--- src/rtl/uart_pkg.sv ---
// Shared UART baud definitions: controller state encoding, oversample ratio and default divisor.
package uart_pkg;

  typedef enum logic [1:0] {
    RUN   = 2'd0,
    PEND  = 2'd1,
    APPLY = 2'd2
  } baud_state_t;

  localparam int UART_DIV_BITS      = 11;
  localparam int UART_OVERSAMPLE    = 16;
  localparam int UART_DEFAULT_FINAL = 650;  // 100 MHz / (9600 * 16) - 1

  function automatic int sub_width(input int oversample);
    return (oversample > 1) ? $clog2(oversample) : 1;
  endfunction

endpackage

--- src/rtl/baud_tick_counter.sv ---
// Divisor counter producing the 16x s_tick and the 1x bit_tick; ticks are combinational from count/sub.
// clear (divisor swap) and run=0 both zero count and sub and suppress s_tick for that cycle.
module baud_tick_counter
  import uart_pkg::*;
#(
  parameter int DIV_BITS   = UART_DIV_BITS,
  parameter int OVERSAMPLE = UART_OVERSAMPLE
) (
  input  logic                clk,
  input  logic                rst,
  input  logic                run,
  input  logic                clear,
  input  logic [DIV_BITS-1:0] final_value,
  output logic                s_tick,
  output logic                bit_tick
);

  localparam int SUB_W = sub_width(OVERSAMPLE);
  localparam logic [SUB_W-1:0] SUB_LAST = SUB_W'(OVERSAMPLE - 1);

  logic [DIV_BITS-1:0] count;
  logic [SUB_W-1:0]    sub;
  logic                at_final;

  assign at_final = (count == final_value);
  assign s_tick   = run && !rst && !clear && at_final;
  assign bit_tick = s_tick && (sub == SUB_LAST);

  always_ff @(posedge clk) begin
    if (rst || !run || clear) begin
      count <= '0;
      sub   <= '0;
    end else if (at_final) begin
      count <= '0;
      sub   <= (sub == SUB_LAST) ? '0 : sub + 1'b1;
    end else begin
      count <= count + 1'b1;
    end
  end

endmodule

--- src/rtl/baud_rate_controller.sv ---
// Baud tick owner: accepts a new divisor over valid/ready, parks it in a shadow register and
// swaps it in only while both TX and RX are idle; cfg_ready stays low from transfer until the swap completes.
module baud_rate_controller
  import uart_pkg::*;
#(
  parameter int DIV_BITS      = UART_DIV_BITS,
  parameter int DEFAULT_FINAL = UART_DEFAULT_FINAL,
  parameter int OVERSAMPLE    = UART_OVERSAMPLE
) (
  input  logic                clk,
  input  logic                rst,
  input  logic                run,
  input  logic                cfg_valid,
  output logic                cfg_ready,
  input  logic [DIV_BITS-1:0] cfg_final,
  input  logic                tx_busy,
  input  logic                rx_busy,
  output logic                s_tick,
  output logic                bit_tick,
  output logic [DIV_BITS-1:0] active_final,
  output logic                cfg_pending
);

  baud_state_t         state;
  baud_state_t         state_nxt;
  logic [DIV_BITS-1:0] shadow;
  logic                accept;
  logic                apply;

  assign cfg_ready   = (state == RUN);
  assign cfg_pending = (state != RUN);
  assign accept      = cfg_valid && cfg_ready;
  assign apply       = (state == APPLY);

  always_ff @(posedge clk) begin
    if (rst) begin
      state <= RUN;
    end else begin
      state <= state_nxt;
    end
  end

  always_comb begin
    state_nxt = state;
    case (state)
      RUN:     if (accept) state_nxt = PEND;
      PEND:    if (!tx_busy && !rx_busy) state_nxt = APPLY;
      APPLY:   state_nxt = RUN;
      default: state_nxt = RUN;
    endcase
  end

  // Shadow is only written from RUN, so a held request cannot overwrite a divisor awaiting the swap.
  always_ff @(posedge clk) begin
    if (rst) begin
      shadow <= '0;
    end else if (accept) begin
      shadow <= cfg_final;
    end
  end

  always_ff @(posedge clk) begin
    if (rst) begin
      active_final <= DIV_BITS'(DEFAULT_FINAL);
    end else if (apply) begin
      active_final <= shadow;
    end
  end

  baud_tick_counter #(
    .DIV_BITS   (DIV_BITS),
    .OVERSAMPLE (OVERSAMPLE)
  ) u_tick (
    .clk         (clk),
    .rst         (rst),
    .run         (run),
    .clear       (apply),
    .final_value (active_final),
    .s_tick      (s_tick),
    .bit_tick    (bit_tick)
  );

endmodule
--- config.mk ---
export PLATFORM = asap7
export DESIGN_NAME = baud_rate_controller
export DESIGN_NICKNAME = d
export VERILOG_FILES = /design/src/rtl/uart_pkg.sv /design/src/rtl/baud_tick_counter.sv /design/src/rtl/baud_rate_controller.sv
export SDC_FILE = /design/constraint.sdc
export NUM_CORES = 1
export LEC_CHECK = 0
export BUFFER_PORTS_ARGS = -buffer_cell BUFx2_ASAP7_75t_R
export CORE_AREA = 1 1 9 9.2
export CORNER = TC
export DETAILED_ROUTE_END_ITERATION = 12
export DIE_AREA = 0 0 10 10.2
export PLACE_DENSITY = 0.59
export SLEW_MARGIN = 20
export SYNTH_ARGS = -nofsm -noshare
export SYNTH_HDL_FRONTEND = slang
export SYNTH_SLANG_ARGS = --single-unit
--- constraint.sdc ---
# times in ps, capacitances in fF
create_clock -name clk -period 310 [get_ports clk]
set_input_delay 31 -clock clk [delete_from_list [all_inputs] [get_ports clk]]
set_output_delay 31 -clock clk [all_outputs]
set_load 1 [all_outputs]
==> results of run 1 <==
## state kept, by name, indices dropped and copies added, names as in the netlist
register / count
active_final: 11
shadow: 11
state: 2
u_tick.count: 11
u_tick.sub: 4
## layout by cell type, fill, tap and decap left out
| cell | Yosys | final |
|---|---|---|
| BUFx2 | 7 | 45 |
| DFFHQNx1 | 39 | 39 |
| INVx1 | 22 | 21 |
| OA211x2 | 20 | 20 |
| NAND2x1 | 19 | 19 |
| AO21x1 | 18 | 18 |
| BUFx3 | 0 | 18 |
| XOR2x2 | 15 | 15 |
| AND3x1 | 14 | 13 |
| OR3x1 | 9 | 8 |
| AND2x2 | 5 | 5 |
| OAI21x1 | 5 | 5 |
| OR4x1 | 3 | 3 |
| OR2x2 | 3 | 3 |
| AND3x2 | 0 | 1 |
| OR3x2 | 0 | 1 |
| INVx2 | 0 | 1 |
| NOR2x1 | 1 | 1 |
| OR5x1 | 1 | 1 |
| AND2x4 | 1 | 1 |
| OA21x2 | 1 | 1 |
| BUFx24 | 0 | 1 |
| INVx3 | 0 | 1 |
## worst paths after layout
check / start / to / cells after the start
worst max register to register: u_tick.count[4] / u_tick.count[10] / 6
worst min-delay path: cfg_final[6] / shadow[6] / 2
worst min register to register: state[1] / state[0] / 1
worst max-delay path: u_tick.count[7] / bit_tick / 6
## per-stage QoR
step / hold slack [ps] / area, µm² / setup WS (ps)
floorplan: 36.7 / 24.9 / 27.9
global placement: 59.5 / 28.9 / 34.5
detailed placement: 59.6 / 28.9 / 32.7
CTS: 0.555 / 30.8 / -0.676
global route: 2.27 / 31.5 / -8.43
finish: 4.97 / 31.5 / 0.734
## routing by layer
layer / routed length (µm) / GRT usage [%] / vias to the layer above
M1: - / - / 730
M4: 33 / 2.96 / 22
M2: 165 / 10.5 / 880
M5: 20 / 2.27 / 0
M3: 223 / 12.0 / 58
M7: 0 / 0 / -
M6: 0 / 0 / 0
## repair_timing
| item | 4_1_cts | 5_1_grt |
|---|---|---|
| setup endpoints to repair | 2 | 2 |
| endpoints found under the hold margin | 5 | 10 |
| pin swaps | 2 | 0 |
| gates cloned | 0 | 0 |
| gates resized for setup | 3 | 2 |
| hold buffers | 1 | 10 |
| setup buffers | 10 | 0 |
## critical path: stages (launching register included)
cell and delay [ps]:
DFFHQNx1 69, XOR2x2 33, OR4x1 33, OR3x2 39, INVx2 10, AND3x1 24
BUFx3 18
## area by class of cell
| type | instances | area (µm²) |
|---|---|---|
| Fill cell | 334 | 32.8 |
| Clock buffer | 6 | 0.802 |
| Clock inverter | 1 | 0.0729 |
| Inverter | 22 | 0.977 |
| Sequential cell | 39 | 11.4 |
| Tap cell | 60 | 1.75 |
| Multi-Input combinational cell | 115 | 12.1 |
| Timing Repair Buffer | 58 | 4.49 |
## cell families after synthesis
family	count (synthesis)
DFF	39
and+or+nand+nor	56
buffers and inverters	29
AOI/OAI and AO/OA	44
xor gates and xnor gates	15
## power groups by stage
stage               sequential (mW)  clock [mW]  combinational [mW]
CTS                           0.158       0.101              0.0311
global route                  0.158       0.106              0.0349
detailed placement            0.165           0              0.0298
finish                        0.158      0.0998              0.0331
global placement              0.165           0              0.0298
floorplan                     0.165           0              0.0222
==> metrics.md, run 1 <==
| Metric | Value |
|---|---|
| # DRC | 0 |
| Placed cell count | around 270 |
| Period Utilization, post-route | between 90% and 100% |
| Sw frac | a little under a quarter |
| Seq cells post-synth | 39 |
| Lkg Pwr | roughly 30 nW |
| First drt pass iteration count | 4 |
| Crit start category | flop |
| Primary FF master, synth | DFFHQNx1 |
| Die Ht | a little over 10 µm |
| Largest net degree at the start of global routing | 20 |
| RSZ-0062 raised after global routing | yes |
| Synthesis-to-finish area growth | 26.7% |
| Final setup viols | 0 |
| CTS tree | built |
| Detailed Place HPWL | between 300 and 400 µm |
| Outcome | completed |
| Final GP Congestion | about 0.52 |
| WP data required | about 280 ps |
| Worst slew pin tran | between 100 and 150 ps |
| Mapped Area | between 20 and 25 µm² |
| Starting Density | around two fifths |
| Cts bufs inserted | 5 |
| Adder-cell share of the synthesized area | 0% |
| FMAX | 3230 MHz |
| Crit path time final | ~310 ps |
| Final cell count without fillers | around 300 |
| Core box area | ~64 µm² |
| Grt total ovfl | 0 |
| Compound-cell area share of the yosys netlist | 18.5% |
| Iter 0 DRT Violations | 10 |
| Row count | 30 |
| Worst-Skew Late Latency | 53 ps |
| Cell taking the most area after synthesis | DFFHQNx1 |
| First-pass GRT wire length | 726 µm |
| Distinct cells, synth | 17 |
| R2R setup slack | roughly 25 ps |
| Top-count cell post-synth | DFFHQNx1 |
| Top post-synthesis cells by area | DFFHQNx1 46%, XOR2x2 9.7%, OA211x2 9.4% |
| Power Total | approximately 290 µW |
| GRT Total Usage | under 10% |
| Simple-Gate Fraction of Synth Area | 20.2% |
| Power Density | a little over 9000 nW/µm² |
| Vias in the first global route | around 1.7k |
| Final hold vios | 0 |
| Synth cell count leaders | 39 x DFFHQNx1, 22 x INVx1, 20 x OA211x2 |
| Slew Viols, Final | 0 |
| IO Count | 32 |
| Post-layout net count | between 200 and 300 |
| Largest family of logic cells by synthesized area | simple AND/OR/NAND/NOR gates |
| Sequential share of the synthesized area | between 40% and 50% |
| Post-DR vias/cell | between 5 and 6 |
| Max-cap viol count | 0 |
| Xor/xnor share of the synthesized area | about a tenth |
| Sink Count | 39 |
| Die width | 10 µm |
| Clock skew | 5.14 ps |
| Maximum clock path buffer count | 2 |
| Async SR Flop Fraction | 0% |
| Yosys top cell area share | 45.7% |
| Synthesized instance count | 183 |
| Die area | around 100 µm² |
| Final Util | between 40 and 50% |
| Antenna viol nets, final | 0 |
| Routed WL | approximately 440 µm |
| Final setup TNS | 0 ps |
| CP max FO | 3 |
| Worst Setup End Kind | output port |
| Comb pwr share | between 10% and 20% |
| Switching pwr | between 60 and 70 µW |
| Diodes inserted | 0 |
| H-tree levels | 2 |
| Wire length per cell | 1.47 µm |
| CTS root buf | BUFx2 |
| Hold Crit Class | in2reg |
| Worst slew margin | roughly 58% |
| Worst VDD drop | 3.36 mV |
| DR vias | between 1.5k and 2k |
| YS warnings | 1 |
| Worst path arrival time | between 200 and 300 ps |
| Share of layout cells above drive strength 1 | between 40% and 50% |
| Part of the power in registers | between 50% and 60% |
| Clk network pwr share | about a third |
| I/O Buffers | 31 |
| Reg clk slew, reported paths | around 35 ps |
| Internal power | approximately 220 µW |
| Post-Syn Nets | 200 |
| Critical path type | reg2out |
| Synthesized area per cell | 0.136 µm² |
Power figures use the tool's default switching activity.
==> inputs of run 2 (changes only) <==
--- a/config.mk
+++ b/config.mk
@@ -8,9 +8,10 @@
 export BUFFER_PORTS_ARGS = -buffer_cell BUFx2_ASAP7_75t_R
 export CORE_AREA = 1 1 9 9.2
 export CORNER = TC
+export CTS_CLUSTER_DIAMETER = 25
 export DETAILED_ROUTE_END_ITERATION = 12
 export DIE_AREA = 0 0 10 10.2
-export PLACE_DENSITY = 0.59
+export PLACE_DENSITY = 0.65
 export SLEW_MARGIN = 20
 export SYNTH_ARGS = -nofsm -noshare
 export SYNTH_HDL_FRONTEND = slang
==> metrics.md, run 2 (synthesis gave the netlist of run 1 again) <==
| Metric | Value |
|---|---|
| Outcome | finished with violations |
| Failing checks | setup timing |
| Sink Count | 39 (unchanged) |
| Cell Chain, Critical Path | XOR2x2 -> OR4x1 -> OR3x2 -> INVx2 -> AND3x1 -> BUFx3 |
| RR Endpoint | u_tick.count[10] |
| Period Utilization, post-route | 104% (+4.0 points) |
| FMAX | 3110 MHz (-3.9%) |
| Hold Crit Class | in2reg |
| Grt total ovfl | 0 (unchanged) |
| Share of layout cells above drive strength 1 | 46.5% (-0.41 points) |
| Reg clk slew, reported paths | 35 ps (about the same) |
| GRT Total Usage | 5.53% (-0.16 points) |
| Diodes inserted | 0 (unchanged) |
| I/O Buffers | 31 (unchanged) |
| Hold-critical path endpoint | shadow[0] |
| H-tree levels | 2 (unchanged) |
| First-pass GRT wire length | 713 µm (-1.8%) |
| Hold_sp | cfg_final[0] |
| Die area | 102 µm² (unchanged) |
| Worst-Skew Late Latency | 53 ps (about the same) |
| Die width | 10 µm (unchanged) |
| Iter 0 DRT Violations | 29 (+19) |
| Maximum clock path buffer count | 2 (unchanged) |
| Starting Density | 38.7% (unchanged) |
| WP data required | 279 ps (about the same) |
| # DRC | 0 (unchanged) |
| Slowest cell delay on critical path | 65 ps (-4 ps) |
| Final setup viols | 2 (+2) |
| Wire length per cell | 1.43 µm (-2.7%) |
| M4 Track Usage GR | 2.68% (-0.28 points) |
| Hold WS | 4.41 ps (-0.560 ps) |
| Hold path depth | 2 (unchanged) |
| Max-cap viol count | 0 (unchanged) |
| Lkg Pwr | 30.4 nW (-1.4%) |
| Reg2Reg Depth | 6 (unchanged) |
| Worst Setup End Kind | output port |
| GR Util M3 | 11.7% (-0.31 points) |
| Crit path time final | 322 ps (+12.5 ps) |
| Power Total | 269 µW (-7.5%) |
| Crit start category | flop |
| CP max FO | 6 (+3) |
| DR vias | 1699 (+0.53%) |
| Antenna viol nets, final | 0 (unchanged) |
| Post-DR vias/cell | 5.64 (+0.53%) |
| CTS tree | built |
| Routed WL | 430 µm (-2.7%) |
| Worst path arrival time | 291 ps (+12 ps) |
| CTS root buf | BUFx2 |
| Worst slew pin tran | 130 ps (-5.77 ps) |
| IO Count | 32 (unchanged) |
| Worst slew margin | 59.3% (+1.8 points) |
| Critical path launch point | u_tick.count[3] |
| Cts bufs inserted | 5 (unchanged) |
| Final cell count without fillers | 301 (unchanged) |
| GR peak layer | M3 |
| Most frequent cells in the layout | 44 x BUFx2, 39 x DFFHQNx1, 21 x INVx1, 20 x OA211x2 |
| Most common cell after layout, fill and taps aside | BUFx2 |
| Row count | 30 (unchanged) |
| Vias in the first global route | 1636 (-2.4%) |
| GR Util M2 | 10.4% (-0.040 points) |
| Placed cell count | 273 (unchanged) |
| Slowest cell on the critical path | DFFHQNx1 |
| Final hold vios | 0 (unchanged) |
| Regs by FF count | active_final (11), shadow (11), u_tick.count (11) |
| Final GP Congestion | 0.520 (+0.64%) |
| First drt pass iteration count | 4 (unchanged) |
| Post-layout net count | 257 (-0.39%) |
| RSZ-0062 raised after global routing | yes |
| Reg-to-Reg Start | u_tick.count[3] |
| R2R setup slack | 21 ps (-4 ps) |
| Largest net degree at the start of global routing | 20 (unchanged) |
| Detailed Place HPWL | 318 µm (-2.2%) |
| Clock skew | 4.63 ps (-0.506 ps) |
| Worst Slack Setup Final | -11.7 ps (-12.5 ps) |
| Critical path type | reg2out |
| Worst VDD drop | 1.99 mV (-41%) |
| Die Ht | 10.2 µm (unchanged) |
| Power Density | 8610 nW/µm² (-6.6%) |
| Slew Viols, Final | 0 (unchanged) |
| Synthesis-to-finish area growth | 25.6% |
| Core box area | 64.3 µm² (unchanged) |
==> run 2: where the power goes <==
group	leakage [nW]	switching (mW)	internal [mW]
clock	0.682	0.0473	0.0312
combinational	21.1	0.0143	0.0183
sequential	8.62	0.00349	0.154
total	30.4	0.0651	0.204
==> run 2: critical path, delay by kind of cell (launching register included) <==
| family | cells | cell delay, ps |
|---|---|---|
| buffers and inverters | 2 | 30 |
| flip-flops | 1 | 65 |
| AND/OR/NAND/NOR | 3 | 108 |
| XOR/XNOR | 1 | 33 |
==> run 2: worst max-delay path by stage <==
stage,endpoint,slack (ps),cells past startpoint
floorplan,u_tick.count[10],28,5
global placement,bit_tick,33,6
detailed placement,bit_tick,30,6
CTS,bit_tick,-10,6
global route,bit_tick,-19,6
finish,bit_tick,-12,6
==> run 2: layout make-up <==
| class | instances | area [µm²] |
|---|---|---|
| Tap cell | 60 | 1.75 |
| Sequential cell | 39 | 11.4 |
| Multi-Input combinational cell | 115 | 12.0 |
| Clock buffer | 8 | 0.671 |
| Timing Repair Buffer | 57 | 4.43 |
| Fill cell | 353 | 33.1 |
| Inverter | 22 | 0.977 |
==> run 2: layer usage <==
layer | vias to the layer above | wire (µm)
M1 | 729 | -
M6 | 0 | 0
M2 | 883 | 158
M3 | 62 | 224
M5 | 0 | 17
M7 | - | 0
M4 | 25 | 30
==> run 2: timing repair <==
action                                  CTS  global route
hold buffers                              1             8
setup buffers                            10             1
cloned                                    0             0
hold endpoints to repair                  2             8
pin swaps                                 5             2
endpoints found under the setup margin    2             2
resized for setup                         4             0
==> run 2: through the flow <==
stage               setup slack (ps)  setup TNS (ps)  area, µm²  utilization, %
floorplan                       27.9               0       24.9               -
global placement                33.0               0       28.9            44.9
detailed placement              30.1               0       28.9            44.9
CTS                            -10.2           -15.0       30.6            47.6
global route                   -18.6           -32.4       31.2            48.6
finish                         -11.7           -18.1       31.2            48.6
